===== src/rtl/params_pkg.sv =====
// Shared widths and the access-size encoding used by the processor-side memory path.
package params_pkg;

    localparam int unsigned ADDR_WIDTH = 32;
    localparam int unsigned DATA_WIDTH = 32;

    typedef enum logic {
        BYTE = 1'b0,
        WORD = 1'b1
    } access_size_t;

endpackage


===== src/rtl/mem_req_arbiter_if.sv =====
// Request/response bus between the arbiter (master) and the fixed-latency memory (slave).
interface mem_req_arbiter_if #(
    parameter int unsigned ADDR_WIDTH = params_pkg::ADDR_WIDTH,
    parameter int unsigned DATA_WIDTH = params_pkg::DATA_WIDTH
);

    logic                       rd_req_valid;
    logic                       wr_req_valid;
    logic                       req_is_instr;
    logic [ADDR_WIDTH-1:0]      address;
    logic [DATA_WIDTH-1:0]      wr_data;
    params_pkg::access_size_t   access_size;
    logic                       data_valid;
    logic                       data_is_instr;
    logic [DATA_WIDTH-1:0]      data;

    modport master (
        output rd_req_valid, wr_req_valid, req_is_instr, address, wr_data, access_size,
        input  data_valid, data_is_instr, data
    );

    modport slave (
        input  rd_req_valid, wr_req_valid, req_is_instr, address, wr_data, access_size,
        output data_valid, data_is_instr, data
    );

endinterface


===== src/rtl/mem_req_arbiter.sv =====
// Arbitrates instruction-fetch and data-port requests onto one memory bus, tracks one
// outstanding read per client and polices timeouts and spurious responses.
module mem_req_arbiter
    import params_pkg::*;
#(
    parameter int unsigned ADDR_WIDTH  = params_pkg::ADDR_WIDTH,
    parameter int unsigned DATA_WIDTH  = params_pkg::DATA_WIDTH,
    parameter int unsigned MEM_LATENCY = 10,
    parameter int unsigned TIMEOUT     = 32
) (
    input  logic                  clk_i,
    input  logic                  rst_i,

    input  logic                  if_req_valid_i,
    input  logic [ADDR_WIDTH-1:0] if_addr_i,
    output logic                  if_req_ready_o,
    output logic                  if_rsp_valid_o,
    output logic [DATA_WIDTH-1:0] if_rsp_data_o,

    input  logic                  dp_req_valid_i,
    input  logic                  dp_req_wr_i,
    input  logic [ADDR_WIDTH-1:0] dp_addr_i,
    input  logic [DATA_WIDTH-1:0] dp_wr_data_i,
    input  access_size_t          dp_access_size_i,
    output logic                  dp_req_ready_o,
    output logic                  dp_rsp_valid_o,
    output logic [DATA_WIDTH-1:0] dp_rsp_data_o,

    mem_req_arbiter_if.master     mem,

    output logic [1:0]            err_o
);

    localparam int unsigned DRAIN_W = $clog2(MEM_LATENCY + 2);
    localparam int unsigned TO_W    = $clog2(TIMEOUT + 1);

    typedef enum logic {
        S_IDLE = 1'b0,
        S_WAIT = 1'b1
    } client_state_t;

    client_state_t        if_state, if_state_n;
    client_state_t        dp_state, dp_state_n;
    logic [DRAIN_W-1:0]   drain_cnt;
    logic [TO_W-1:0]      if_to_cnt, dp_to_cnt;
    logic                 rr_dp, rr_dp_n;

    logic drain_done;
    logic if_elig, dp_elig, if_grant, dp_grant;
    logic rsp_hit, if_rsp_fire, dp_rsp_fire, spurious;
    logic if_timeout, dp_timeout;

    always_comb begin
        if_state_n  = if_state;
        dp_state_n  = dp_state;
        rr_dp_n     = rr_dp;

        drain_done  = (drain_cnt == '0);
        if_elig     = drain_done && if_req_valid_i && (if_state == S_IDLE);
        dp_elig     = drain_done && dp_req_valid_i && (dp_state == S_IDLE);
        if_grant    = if_elig && (!dp_elig || !rr_dp);
        dp_grant    = dp_elig && (!if_elig || rr_dp);
        if (if_elig && dp_elig) begin
            rr_dp_n = !rr_dp;
        end

        // Responses during drain belong to reads issued before reset: ignore them entirely.
        rsp_hit     = drain_done && mem.data_valid;
        if_rsp_fire = rsp_hit && mem.data_is_instr && (if_state == S_WAIT);
        dp_rsp_fire = rsp_hit && !mem.data_is_instr && (dp_state == S_WAIT);
        spurious    = rsp_hit && !if_rsp_fire && !dp_rsp_fire;

        if_timeout  = (if_state == S_WAIT) && (if_to_cnt == TO_W'(TIMEOUT - 1)) && !if_rsp_fire;
        dp_timeout  = (dp_state == S_WAIT) && (dp_to_cnt == TO_W'(TIMEOUT - 1)) && !dp_rsp_fire;

        case (if_state)
            S_IDLE:  if (if_grant) if_state_n = S_WAIT;
            S_WAIT:  if (if_rsp_fire || if_timeout) if_state_n = S_IDLE;
            default: if_state_n = S_IDLE;
        endcase

        case (dp_state)
            S_IDLE:  if (dp_grant && !dp_req_wr_i) dp_state_n = S_WAIT;
            S_WAIT:  if (dp_rsp_fire || dp_timeout) dp_state_n = S_IDLE;
            default: dp_state_n = S_IDLE;
        endcase
    end

    assign if_req_ready_o = if_grant;
    assign dp_req_ready_o = dp_grant;

    always_ff @(posedge clk_i) begin
        if (rst_i) begin
            if_state          <= S_IDLE;
            dp_state          <= S_IDLE;
            rr_dp             <= 1'b1;
            drain_cnt         <= DRAIN_W'(MEM_LATENCY + 1);
            if_to_cnt         <= '0;
            dp_to_cnt         <= '0;
            mem.rd_req_valid  <= 1'b0;
            mem.wr_req_valid  <= 1'b0;
            mem.req_is_instr  <= 1'b0;
            mem.address       <= '0;
            mem.wr_data       <= '0;
            mem.access_size   <= BYTE;
            if_rsp_valid_o    <= 1'b0;
            if_rsp_data_o     <= '0;
            dp_rsp_valid_o    <= 1'b0;
            dp_rsp_data_o     <= '0;
            err_o             <= '0;
        end else begin
            if_state <= if_state_n;
            dp_state <= dp_state_n;
            rr_dp    <= rr_dp_n;

            if (!drain_done) begin
                drain_cnt <= drain_cnt - 1'b1;
            end

            // Counters sit at zero while idle, so they start from zero on entry to WAIT.
            if_to_cnt <= (if_state == S_WAIT) ? if_to_cnt + 1'b1 : '0;
            dp_to_cnt <= (dp_state == S_WAIT) ? dp_to_cnt + 1'b1 : '0;

            mem.rd_req_valid <= 1'b0;
            mem.wr_req_valid <= 1'b0;
            mem.req_is_instr <= 1'b0;
            mem.address      <= '0;
            mem.wr_data      <= '0;
            mem.access_size  <= BYTE;
            if (if_grant) begin
                mem.rd_req_valid <= 1'b1;
                mem.req_is_instr <= 1'b1;
                mem.address      <= if_addr_i;
                mem.access_size  <= WORD;
            end else if (dp_grant) begin
                mem.rd_req_valid <= !dp_req_wr_i;
                mem.wr_req_valid <= dp_req_wr_i;
                mem.address      <= dp_addr_i;
                mem.wr_data      <= dp_wr_data_i;
                mem.access_size  <= dp_access_size_i;
            end

            if_rsp_valid_o <= if_rsp_fire;
            dp_rsp_valid_o <= dp_rsp_fire;
            if (if_rsp_fire) begin
                if_rsp_data_o <= mem.data;
            end
            if (dp_rsp_fire) begin
                dp_rsp_data_o <= mem.data;
            end

            err_o <= err_o | {spurious, if_timeout || dp_timeout};
        end
    end

endmodule


===== src/flat_wrapper.sv =====
// flat-port wrapper written by rule: the top's interface ports become plain ports
module mem_req_arbiter_flat import params_pkg::*;
#(
    parameter int unsigned ADDR_WIDTH  = params_pkg::ADDR_WIDTH,
    parameter int unsigned DATA_WIDTH  = params_pkg::DATA_WIDTH,
    parameter int unsigned MEM_LATENCY = 10,
    parameter int unsigned TIMEOUT     = 32
)
  (clk_i, rst_i, if_req_valid_i, if_addr_i, if_req_ready_o, if_rsp_valid_o, if_rsp_data_o, dp_req_valid_i, dp_req_wr_i, dp_addr_i, dp_wr_data_i, dp_access_size_i, dp_req_ready_o, dp_rsp_valid_o, dp_rsp_data_o, err_o, mem_rd_req_valid, mem_wr_req_valid, mem_req_is_instr, mem_address, mem_wr_data, mem_access_size, mem_data_valid, mem_data_is_instr, mem_data);
  mem_req_arbiter_if #(.ADDR_WIDTH(ADDR_WIDTH), .DATA_WIDTH(DATA_WIDTH)) mem_i ();
  input  logic clk_i;
  input  logic rst_i;
  input  logic if_req_valid_i;
  input  logic [ADDR_WIDTH-1:0] if_addr_i;
  output logic if_req_ready_o;
  output logic if_rsp_valid_o;
  output logic [DATA_WIDTH-1:0] if_rsp_data_o;
  input  logic dp_req_valid_i;
  input  logic dp_req_wr_i;
  input  logic [ADDR_WIDTH-1:0] dp_addr_i;
  input  logic [DATA_WIDTH-1:0] dp_wr_data_i;
  input  access_size_t dp_access_size_i;
  output logic dp_req_ready_o;
  output logic dp_rsp_valid_o;
  output logic [DATA_WIDTH-1:0] dp_rsp_data_o;
  output logic [1:0] err_o;
  output wire logic [$bits(mem_i.rd_req_valid)-1:0] mem_rd_req_valid;
  output wire logic [$bits(mem_i.wr_req_valid)-1:0] mem_wr_req_valid;
  output wire logic [$bits(mem_i.req_is_instr)-1:0] mem_req_is_instr;
  output wire logic [$bits(mem_i.address)-1:0] mem_address;
  output wire logic [$bits(mem_i.wr_data)-1:0] mem_wr_data;
  output wire logic [$bits(mem_i.access_size)-1:0] mem_access_size;
  input wire logic [$bits(mem_i.data_valid)-1:0] mem_data_valid;
  input wire logic [$bits(mem_i.data_is_instr)-1:0] mem_data_is_instr;
  input wire logic [$bits(mem_i.data)-1:0] mem_data;
  assign mem_rd_req_valid = mem_i.rd_req_valid;
  assign mem_wr_req_valid = mem_i.wr_req_valid;
  assign mem_req_is_instr = mem_i.req_is_instr;
  assign mem_address = mem_i.address;
  assign mem_wr_data = mem_i.wr_data;
  assign mem_access_size = mem_i.access_size;
  assign mem_i.data_valid = mem_data_valid;
  assign mem_i.data_is_instr = mem_data_is_instr;
  assign mem_i.data = mem_data;
  mem_req_arbiter #(.ADDR_WIDTH(ADDR_WIDTH), .DATA_WIDTH(DATA_WIDTH), .MEM_LATENCY(MEM_LATENCY), .TIMEOUT(TIMEOUT)) u_core (.clk_i(clk_i), .rst_i(rst_i), .if_req_valid_i(if_req_valid_i), .if_addr_i(if_addr_i), .if_req_ready_o(if_req_ready_o), .if_rsp_valid_o(if_rsp_valid_o), .if_rsp_data_o(if_rsp_data_o), .dp_req_valid_i(dp_req_valid_i), .dp_req_wr_i(dp_req_wr_i), .dp_addr_i(dp_addr_i), .dp_wr_data_i(dp_wr_data_i), .dp_access_size_i(dp_access_size_i), .dp_req_ready_o(dp_req_ready_o), .dp_rsp_valid_o(dp_rsp_valid_o), .dp_rsp_data_o(dp_rsp_data_o), .mem(mem_i), .err_o(err_o));
endmodule

===== config.mk =====
export PLATFORM = ihp-sg13g2
export DESIGN_NAME = mem_req_arbiter_flat
export DESIGN_NICKNAME = d
export VERILOG_FILES = /design/src/rtl/params_pkg.sv /design/src/rtl/mem_req_arbiter_if.sv /design/src/rtl/mem_req_arbiter.sv /design/src/flat_wrapper.sv
export SDC_FILE = /design/constraint.sdc
export NUM_CORES = 1
export LEC_CHECK = 0
export BUFFER_PORTS_ARGS = -buffer_cell sg13g2_buf_4
export CAP_MARGIN = 5
export CORE_MARGIN = 22
export CORE_UTILIZATION = 45
export DETAILED_ROUTE_END_ITERATION = 8
export PLACE_DENSITY = 0.79
export SYNTH_ARGS = -nofsm -noshare
export SYNTH_HDL_FRONTEND = slang
export SYNTH_SLANG_ARGS = --single-unit

===== constraint.sdc =====
create_clock -name clk_i -period 1.15 [get_ports clk_i]
set_input_delay 0 -clock clk_i [delete_from_list [all_inputs] [get_ports clk_i]]
set_output_delay 0 -clock clk_i [all_outputs]
set_load 0.01 [all_outputs]

==> metrics, run 1 <==
initial antenna violation count=0; largest net degree at the start of global routing=17; Setup TNS Final=-4.02 ns; Final Hold Viols=0; CP Capture Type=flop; per-cell routed wire length=31.6 um; hold_ws=0.114 ns; CP max FO=7; failing checks=max-fanout violations, negative setup slack; RSZ-0062 raised after global routing=yes; Period minus WS final=1.31 ns; final WL=40000 um; Psw=2.15 mW; DIE AREA=41700 sq um; YS warnings=1; FF-to-FF Start=u_core.drain_cnt[2]; Layout Utilization=83.0%; Setup crit start kind=flop; number of fill cells=765; max-fanout violation count=1; vias per cell=5.21; sink of the worst hold path=u_core.rr_dp; Tcrit/Tclk final=114%; Remaining Overflow, GRT=0; GRT Resource Usage Total=12.1%; synth unique cells=30; endpoints failing setup=88; cell total after placement=1058; #FFs+latches synth=155; Clock Skew=0.00621 ns; VDD IR-drop max=0.0215 V; fin cells=1269; Core ar.=25400 sq um; flop-to-flop setup slack=-0.16 ns; CTS Buf Count=49; Primary FF master, synth=dfrbpq_1; # diodes=0; Final nets=1402; sequential area share after synthesis=65.8%; IO Pins=274; most frequent cell after synthesis=dfrbpq_1; Metal3 wire len=16600 um; reg2reg end=u_core.mem.address[19]; Metal4 Wirelength=1780 um; initial core utilization=45.5%; clock power share=42.6%; Post-Synthesis Cells=601; dominant cell type by area after synthesis=dfrbpq_1; path depth of the worst reg2reg path=9; synthesized area per cell=19.2 sq um; part of the power in registers=51.9%; relative slew slack=89.4%; DP HPWL=23900 um; top post-synthesis cells by area=dfrbpq_1 66%, nand2_1 8.7%, a21oi_1 5.7%; H-tree depth=5; hold path cells=6; # DRC=0; share of layout cells above drive strength 1=32.2%; die width=204 um; Power Dens Cells=668 nW/um^2; worst-case clock buffer depth=3; clk slew on worst S/H paths=0.03 ns; Comb pwr share=5.4%; FMAX=762 MHz; First DRT Iteration DRCs=412; DRT Metal2 WL=21700 um; CTS tree=done; drt pass-1 iters=4; Final Max Slew Viols=0; P&R area growth vs syn=82.6%; Placer Congestion=0.628; first-pass GRT wire length=55000 um; Synth Cell Area=11500 sq um; status=complete, but fails checks; tapcell count=0; Root Buffer=buf_8; Antenna Nets Post-Route=0; Hold Startpoint=if_req_valid_i; Setup Crit Path Kind=flop to flop; top post-synthesis cells by count=155 x dfrbpq_1, 139 x nand2_1, 73 x a21oi_1; final worst slack=-0.163 ns; Slew @ Worst Pin=0.267 ns; Switching Share=15.3%; Clock Sinks=155; height of the die=204 um; post-synth top area share=65.8%; Max-cap violations=0; Worst Path Required=1.37 ns; worst skew pair latency=0.37 ns; worst endpoint data arrival time=1.53 ns; routed vias=6613; number of global-route vias before repair=6784; hold crit path type=input pin to flop; Int Pwr=11.9 mW; I/O Buffers=273; FP Rows=42; Leakage=533 nW
## routing by layer
| metal | global-route usage (%) | vias to the layer above | part of all wire, % |
|---|---|---|---|
| Metal5 | 0 | - | 0.0025 |
| Metal4 | 0.255 | 2 | 4.4 |
| Metal3 | 18.0 | 243 | 41 |
| Metal2 | 31.5 | 3140 | 54 |
| Metal1 | - | 3228 | - |
## worst max path at each step
stage                                to  cells past startpoint           startpoint
6_report         u_core.mem.address[19]                      9  u_core.drain_cnt[2]
5_1_grt          u_core.mem.address[19]                      9  u_core.drain_cnt[2]
4_1_cts                  dp_req_ready_o                      6  u_core.drain_cnt[3]
3_5_place_dp    u_core.dp_rsp_data_o[6]                      7  u_core.drain_cnt[3]
3_3_place_gp   u_core.if_rsp_data_o[23]                      7  u_core.drain_cnt[3]
2_1_floorplan    u_core.mem.address[10]                      8  u_core.drain_cnt[0]
## area by class of cell
cell class	instances	area (sq um)	share of cell area, %
timing repair buffer	498	7350	34.9
sequential	155	7600	36.0
multi-input combinational	368	3240	15.4
tie	155	1120	5.34
clock buffer	49	1500	7.14
inverter	39	232	1.10
clock inverter	5	27.2	0.129
## power groups by stage
stage | Combinational [mW] | Clock [mW] | Sequential [mW]
after CTS | 0.694 | 5.99 | 7.31
after global placement | 0.393 | 0 | 7.37
after global routing | 0.803 | 6.29 | 7.31
after detailed placement | 0.396 | 0 | 7.37
final | 0.764 | 6.01 | 7.31
after floorplan | 0.0981 | 0 | 7.37
## logic make-up after synthesis
| kind of cell | after synthesis | share of synthesized area (%) |
|---|---|---|
| AOI/OAI and AO/OA | 113 | 8.88 |
| buffers and inverters | 77 | 6.24 |
| and+or+nand+nor | 245 | 17.8 |
| DFF | 155 | 65.8 |
| other | 1 | 0.0629 |
| xor gates and xnor gates | 10 | 1.26 |
## repair_timing
action / 4_1_cts / 5_1_grt
endpoints found under the setup margin: 92 / 130
endpoints found under the hold margin: 140 / 0
gates resized for setup: 22 / 33
pin swaps: 4 / 28
hold buffers: 134 / 0
setup buffers: 9 / 18
## critical path: stages (launching register included)
cell	delay, ns
dfrbpq_2	0.19
nor4_2	0.15
buf_2	0.13
nand3_1	0.13
nand2b_2	0.20
inv_8	0.06
buf_16	0.08
buf_1	0.07
nand2_2	0.06
o21ai_1	0.08
## stage by stage
step	instance area (sq um)	total power, mW	worst slack [ns]
2_1_floorplan	12700	7.47	0.0250
3_3_place_gp	16800	7.76	-0.0347
3_5_place_dp	16800	7.77	-0.303
4_1_cts	20700	14.0	-0.0563
5_1_grt	21100	14.4	-0.211
6_report	21100	14.1	-0.163
## registers in the layout, indices dropped and copies added (netlist names)
name,cells
u_core.if_state,1
u_core.err_o,2
u_core.if_rsp_data_o,32
u_core.mem.wr_data,32
u_core.mem.req_is_instr,1
u_core.if_to_cnt,6
u_core.dp_state,1
u_core.dp_to_cnt,6
u_core.if_rsp_valid_o,1
u_core.mem.access_size,1
u_core.drain_cnt,4
u_core.mem.rd_req_valid,1
u_core.mem.wr_req_valid,1
u_core.dp_rsp_data_o,32
u_core.mem.address,32
u_core.rr_dp,1
u_core.dp_rsp_valid_o,1
## placed cells by master, fill, tap and decap left out, drive strengths merged
| cell | netlist | final |
|---|---|---|
| xor2 | 6 | 6 |
| buf | 38 | 413 |
| nand4 | 3 | 3 |
| xnor2 | 4 | 4 |
| dfrbpq | 155 | 155 |
| a21oi | 73 | 73 |
| dlygate4sd3 | 0 | 134 |
| nand3 | 9 | 9 |
| nand2b | 2 | 2 |
| nand2 | 168 | 168 |
| or3 | 2 | 2 |
| inv | 39 | 44 |
| o21ai | 40 | 40 |
| and2 | 36 | 36 |
| and4 | 1 | 1 |
| nor2b | 3 | 3 |
| tiehi | 1 | 155 |
| nor3 | 2 | 2 |
| and3 | 2 | 2 |
| nor2 | 13 | 13 |
| nor4 | 2 | 2 |
| nand3b | 2 | 2 |
(Power assumes the default switching activity.)
==> inputs of run 2 (changes only) <==
--- a/config.mk
+++ b/config.mk
@@ -5,12 +5,13 @@
 export SDC_FILE = /design/constraint.sdc
 export NUM_CORES = 1
 export LEC_CHECK = 0
+export ABC_AREA = 1
 export BUFFER_PORTS_ARGS = -buffer_cell sg13g2_buf_4
 export CAP_MARGIN = 5
 export CORE_MARGIN = 22
 export CORE_UTILIZATION = 45
 export DETAILED_ROUTE_END_ITERATION = 8
-export PLACE_DENSITY = 0.79
+export PLACE_DENSITY = 0.78
 export SYNTH_ARGS = -nofsm -noshare
 export SYNTH_HDL_FRONTEND = slang
 export SYNTH_SLANG_ARGS = --single-unit
==> metrics, run 2 <==
post-synth top area share=62.6% (-3.1 points); IO Pins=274 (unchanged); status=complete, but fails checks; FP Rows=43 (+2.4%); main combinational cell family by area after synthesis=simple AND/OR/NAND/NOR gates; Placer Congestion=0.616 (-1.9%); Antenna Nets Post-Route=0 (unchanged); area fraction in compound gates after synthesis=5.54% (-3.3 points); worst endpoint data arrival time=1.59 ns (+0.06 ns); CTS Buf Count=49 (unchanged); hold crit path type=input pin to flop; P&R area growth vs syn=81.4%; final WL=42400 um (+6.0%); die width=208 um (+1.9%); Crit-path slowest cell=dfrbpq_2; Setup crit start kind=flop; Switching Share=16.0% (+0.66 points); share of layout cells above drive strength 1=43.4% (+11 points); Clock Sinks=155 (unchanged); most frequent cell after synthesis=dfrbpq_1; Finished Cell Area=22000 sq um (+4.3%); I/O Buffers=273 (unchanged); YS warnings=1 (unchanged); Int Pwr=12.0 mW (+0.33%); Multi-input gate area=3900 sq um (+20%); failing checks=max-fanout violations, negative setup slack; mux share of post-synthesis cell area=0% (unchanged); VDD IR-drop max=0.0102 V (-53%); First DRT Iteration DRCs=440 (+6.8%); Psw=2.27 mW (+5.5%); dominant cell type by area after synthesis=dfrbpq_1; CP Capture Type=flop; CTS tree=done; max-fanout violation count=1 (unchanged); initial core utilization=45.6% (+0.075 points); number of global-route vias before repair=6862 (+1.1%); post-synthesis simple-gate area fraction=23.0% (+5.2 points); # DRC=0 (unchanged); # diodes=0 (unchanged); height of the die=208 um (+1.9%); per-cell routed wire length=33.2 um (+5.2%); hold path cells=6 (unchanged); drt pass-1 iters=5 (+1); Power Dens Cells=647 nW/um^2 (-3.1%); clock power share=42.9% (+0.3 points); Primary FF master, synth=dfrbpq_1; most frequent cells in the layout=287 x buf_4, 155 x tiehi, 152 x dfrbpq_1; #FFs+latches synth=155 (unchanged); synth unique cells=26 (-13%); final worst slack=-0.204 ns (-0.0410 ns); Post-Synthesis Cells=621 (+3.3%); RSZ-0062 raised after global routing=yes; Final Hold Viols=0 (unchanged); relative slew slack=89.6% (+0.29 points); Synth Cell Area=12100 sq um (+5.0%); xor/xnor share of the synthesized area=0.120% (-1.1 points); tapcell count=0 (unchanged); Comb pwr share=5.8% (+0.4 points); crit-path cells=nor3_2, nand2_2, buf_2, buf_2, buf_8, nor3_2, nand2_2, buf_8, inv_16, buf_16, nor2_2, nor3_2; sequential area share after synthesis=62.6% (-3.1 points); Design Power=14.2 mW (+1.1%); Final nets=1411 (+0.64%); Tcrit/Tclk final=118% (+3.6 points); CP max stage delay=0.18 ns (-0.02 ns); FMAX=739 MHz (-3.0%); clk slew on worst S/H paths=0.03 ns (about the same); CP max FO=8 (+1); FF+latch area=7600 sq um (about the same); DIE AREA=43300 sq um (+3.9%); part of the power in registers=51.3% (-0.6 points); H-tree depth=5 (unchanged); initial antenna violation count=0 (unchanged); most common cell after layout, fill and taps aside=buf_4; Final Max Slew Viols=0 (unchanged); largest net degree at the start of global routing=17 (unchanged); Leakage=566 nW (+6.2%); synthesized area per cell=19.5 sq um (+1.6%); worst-case clock buffer depth=3 (unchanged); worst skew pair latency=0.37 ns (about the same); critical path's top delay family=simple AND/OR/NAND/NOR gates; Root Buffer=buf_8; dpl ws=-0.0389 ns (+0.265 ns); Clock Skew=0.00930 ns (+0.00310 ns); first-pass GRT wire length=54900 um (-0.16%); routed vias=6983 (+5.6%); Worst Path Required=1.39 ns (+0.02 ns); path depth of the worst reg2reg path=12 (+3); critical path depth=12 (+3); top post-synthesis cells by area=dfrbpq_1 63%, nand2_2 5.5%, nor2_1 5.0%; Remaining Overflow, GRT=0 (unchanged); Max-cap violations=0 (unchanged); top post-synthesis cells by count=155 x dfrbpq_1, 84 x nor2_1, 61 x nand2_2; cell area after placement=17200 sq um (+2.3%); Setup Crit Path Kind=flop to flop; DP HPWL=24200 um (+1.2%); number of fill cells=833 (+8.9%); Core ar.=26600 sq um (+4.8%); endpoints failing setup=79 (-10%); CP bufs+invs=6 (+2); vias per cell=5.46 (+4.9%); most used cell, CP=nor3_2; Slew @ Worst Pin=0.260 ns (-0.00735 ns); GRT Resource Usage Total=11.6% (-0.46 points); Period minus WS final=1.35 ns (+0.0410 ns)
-- run 2: path summary, 6_finish.rpt --
path / startpoint / end / slack [ns]
setup / recovery: u_core.drain_cnt[1] / u_core.if_rsp_data_o[26] / -0.20
hold / removal: dp_req_valid_i / u_core.mem.address[0] / 0.04
setup reg to reg: u_core.drain_cnt[1] / u_core.if_rsp_data_o[26] / -0.20
hold reg to reg: u_core.dp_to_cnt[0] / u_core.dp_to_cnt[0] / 0.27
-- run 2: final cells by class --
class,count,area share (%)
Multi-Input combinational cell,368,17.7
Inverter,55,1.56
Timing Repair Buffer,491,34.1
Tie cell,155,5.12
Clock inverter,5,0.124
Clock buffer,49,6.84
Sequential cell,155,34.6
-- run 2: power by group through the flow --
stage,clock (mW),combinational (mW),sequential [mW]
floorplan,0,0.148,7.37
global placement,0,0.442,7.37
detailed placement,0,0.451,7.37
CTS,6.03,0.751,7.31
global route,6.35,0.863,7.31
finish,6.10,0.825,7.31
-- run 2: cell families after synthesis --
logic type | Yosys count
other | 1
flip-flops | 155
AND/OR/NAND/NOR | 293
AO/OA/AOI/OAI | 74
buffers and inverters | 97
XOR/XNOR | 1
-- run 2: metrics by stage --
step | utilization (%) | cells | hold WS, ns | TNS [ns]
after floorplan | - | 775 | 0.0898 | 0
after global placement | 64.8 | 1077 | 0.155 | 0
after detailed placement | 64.8 | 1077 | 0.156 | -0.460
after CTS | 79.6 | 1270 | 0.0274 | -5.79
after global routing | 82.7 | 1278 | 0.0411 | -14.85
final | 82.7 | 1278 | 0.0387 | -10.04
-- run 2: timing repair --
item                                    in CTS  in global routing
endpoints found under the setup margin      49                135
endpoints found under the hold margin      134                  0
setup buffers                                6                 10
hold buffers                               133                  0
resized for setup                           27                123
pin swaps                                    4                 24
-- run 2: worst register-to-register path, delay by kind of cell, from the launching register on --
kind	cells	stage delay (ns)
and+or+nand+nor	6	0.53
buffers and inverters	6	0.51
DFF	1	0.18
-- run 2: routing by layer --
layer	global-route usage (%)	part of all wire (%)	wire (um)
Metal3	17.2	40	17100
Metal4	0.291	4.6	1960
Metal2	30.5	55	23300
Metal5	0	0.042	18
==> inputs of run 3 (changes only) <==
--- a/config.mk
+++ b/config.mk
@@ -11,7 +11,8 @@
 export CORE_MARGIN = 22
 export CORE_UTILIZATION = 45
 export DETAILED_ROUTE_END_ITERATION = 8
-export PLACE_DENSITY = 0.78
+export PLACE_DENSITY = 0.9
+export SKIP_CTS_REPAIR_TIMING = 1
 export SYNTH_ARGS = -nofsm -noshare
 export SYNTH_HDL_FRONTEND = slang
 export SYNTH_SLANG_ARGS = --single-unit
==> metrics, run 3 (same netlist as run 2, synthesis figures left out) <==
status=complete, but fails checks; failing checks=max-fanout violations, negative setup slack; # diodes=0 (unchanged); routed vias=7055 (+1.0%); IO Pins=274 (unchanged); Setup crit start kind=flop; Max-cap violations=0 (unchanged); CP max stage delay=0.19 ns (about the same); hold crit path type=input pin to flop; Period minus WS final=1.43 ns (+0.0802 ns); share of layout cells above drive strength 1=37.9% (-5.5 points); first-pass GRT wire length=44300 um (-19%); FMAX=697 MHz (-5.6%); Power Dens Cells=662 nW/um^2 (+2.2%); CP max FO=8 (unchanged); Metal4 Wirelength=2290 um (+17%); First DRT Iteration DRCs=528 (+20%); drt pass-1 iters=4 (-1); Placer Congestion=0.636 (+3.3%); height of the die=208 um (unchanged); endpoints failing setup=96 (+22%); clk slew on worst S/H paths=0.03 ns (about the same); crit-path cells=nor3_2, nand2_2, nor2_1, buf_2, buf_8, buf_2, and2_1, buf_4; largest net degree at the start of global routing=17 (unchanged); Final Max Slew Viols=0 (unchanged); vias per cell=5.51 (+0.79%); VDD IR-drop max=0.0131 V (+29%); die width=208 um (unchanged); tapcell count=0 (unchanged); I/O Buffers=273 (unchanged); Worst Path Required=1.15 ns (-0.24 ns); H-tree depth=5 (unchanged); Slew @ Worst Pin=0.223 ns (-0.0371 ns); max-fanout violation count=1 (unchanged); worst endpoint data arrival time=1.43 ns (-0.16 ns); CP Capture Type=primary output; most common cell after layout, fill and taps aside=buf_4; # DRC=0 (unchanged); initial antenna violation count=0 (unchanged); Setup Crit Path Kind=flop to primary output; FP Rows=43 (unchanged); Crit-path slowest cell=dfrbpq_2; worst skew pair latency=0.38 ns (about the same); Leakage=593 nW (+4.8%); Final Hold Viols=0 (unchanged); Remaining Overflow, GRT=0 (unchanged); Metal3 wire len=16800 um (-2.0%); Layout Utilization=80.5% (-2.1 points); most frequent cells in the layout=288 x buf_4, 155 x tiehi, 154 x dfrbpq_1; Core ar.=26600 sq um (unchanged); worst-case clock buffer depth=3 (unchanged); DRT Metal2 WL=22700 um (-2.9%); Tcrit/Tclk final=125% (+7.0 points); Clock Skew=0.00857 ns (-0.000739 ns); CTS Buf Count=49 (unchanged); CTS tree=done; Design Power=14.2 mW (-0.45%); DIE AREA=43300 sq um (unchanged); P&R area growth vs syn=76.7%; Antenna Nets Post-Route=0 (unchanged); number of global-route vias before repair=5953 (-13%); GRT Resource Usage Total=9.39% (-2.2 points); initial core utilization=45.6% (unchanged); relative slew slack=91.1% (+1.5 points); RSZ-0062 raised after global routing=yes; Root Buffer=buf_8; highest routed layer=Metal5; dpl ws=-0.0699 ns (-0.0310 ns); per-cell routed wire length=32.6 um (-1.9%); Final nets=1414 (+0.21%); Clock Sinks=155 (unchanged); most used cell, CP=buf_2; DP HPWL=25200 um (+4.0%); final WL=41700 um (-1.6%); final worst slack=-0.284 ns (-0.0802 ns)
## run 3: cell types whose count changed in the layout (fill, tap and decap cells not counted), sizes merged
| cell | previous run | this run |
|---|---|---|
| dlygate4sd3 | 133 | 134 |
| buf | 407 | 409 |
## run 3: area by class of cell
type	count	area, sq um
fill	839	5190
sequential	155	7600
tie	155	1120
clock buffer	49	1500
inverter	55	327
clock inverter	5	27.2
timing repair buffer	494	7260
multi-input combinational	368	3580
## run 3: power breakdown
group	internal [mW]	switching, mW	total [mW]
Sequential	7.30	0.00450	7.31
Combinational	0.525	0.295	0.820
Clock	4.14	1.91	6.05
Total	12.0	2.21	14.2
## run 3: layer usage
layer | up-vias | GRT usage, %
Metal1 | 3318 | -
Metal2 | 3375 | 23.4
Metal3 | 356 | 15.0
Metal4 | 6 | 0.104
Metal5 | - | 0
## run 3: worst max-delay path, delay by kind of cell, from the launching register on
kind          cells  cell delay, ns
buf+inv           4            0.42
flops             1            0.19
simple gates      4            0.45
## run 3: final timing paths
check | startpoint | cells after the start | slack [ns] | end
setup / recovery | u_core.drain_cnt[1] | 8 | -0.28 | dp_req_ready_o
hold / removal | dp_req_valid_i | 7 | 0.13 | u_core.mem.address[24]
setup reg to reg | u_core.drain_cnt[1] | 9 | -0.14 | u_core.mem.wr_data[5]
hold reg to reg | u_core.dp_to_cnt[0] | 1 | 0.27 | u_core.dp_to_cnt[0]
## run 3: metrics by stage
step	hold slack [ns]	std cells	TNS, ns	instance area [sq um]
global route	0.140	1281	-15.68	21400
CTS	-0.228	1138	-1.97	18800
global placement	0.158	1082	-0.0788	17200
detailed placement	0.159	1084	-1.32	17200
finish	0.133	1281	-7.98	21400
floorplan	0.0898	775	0	13200
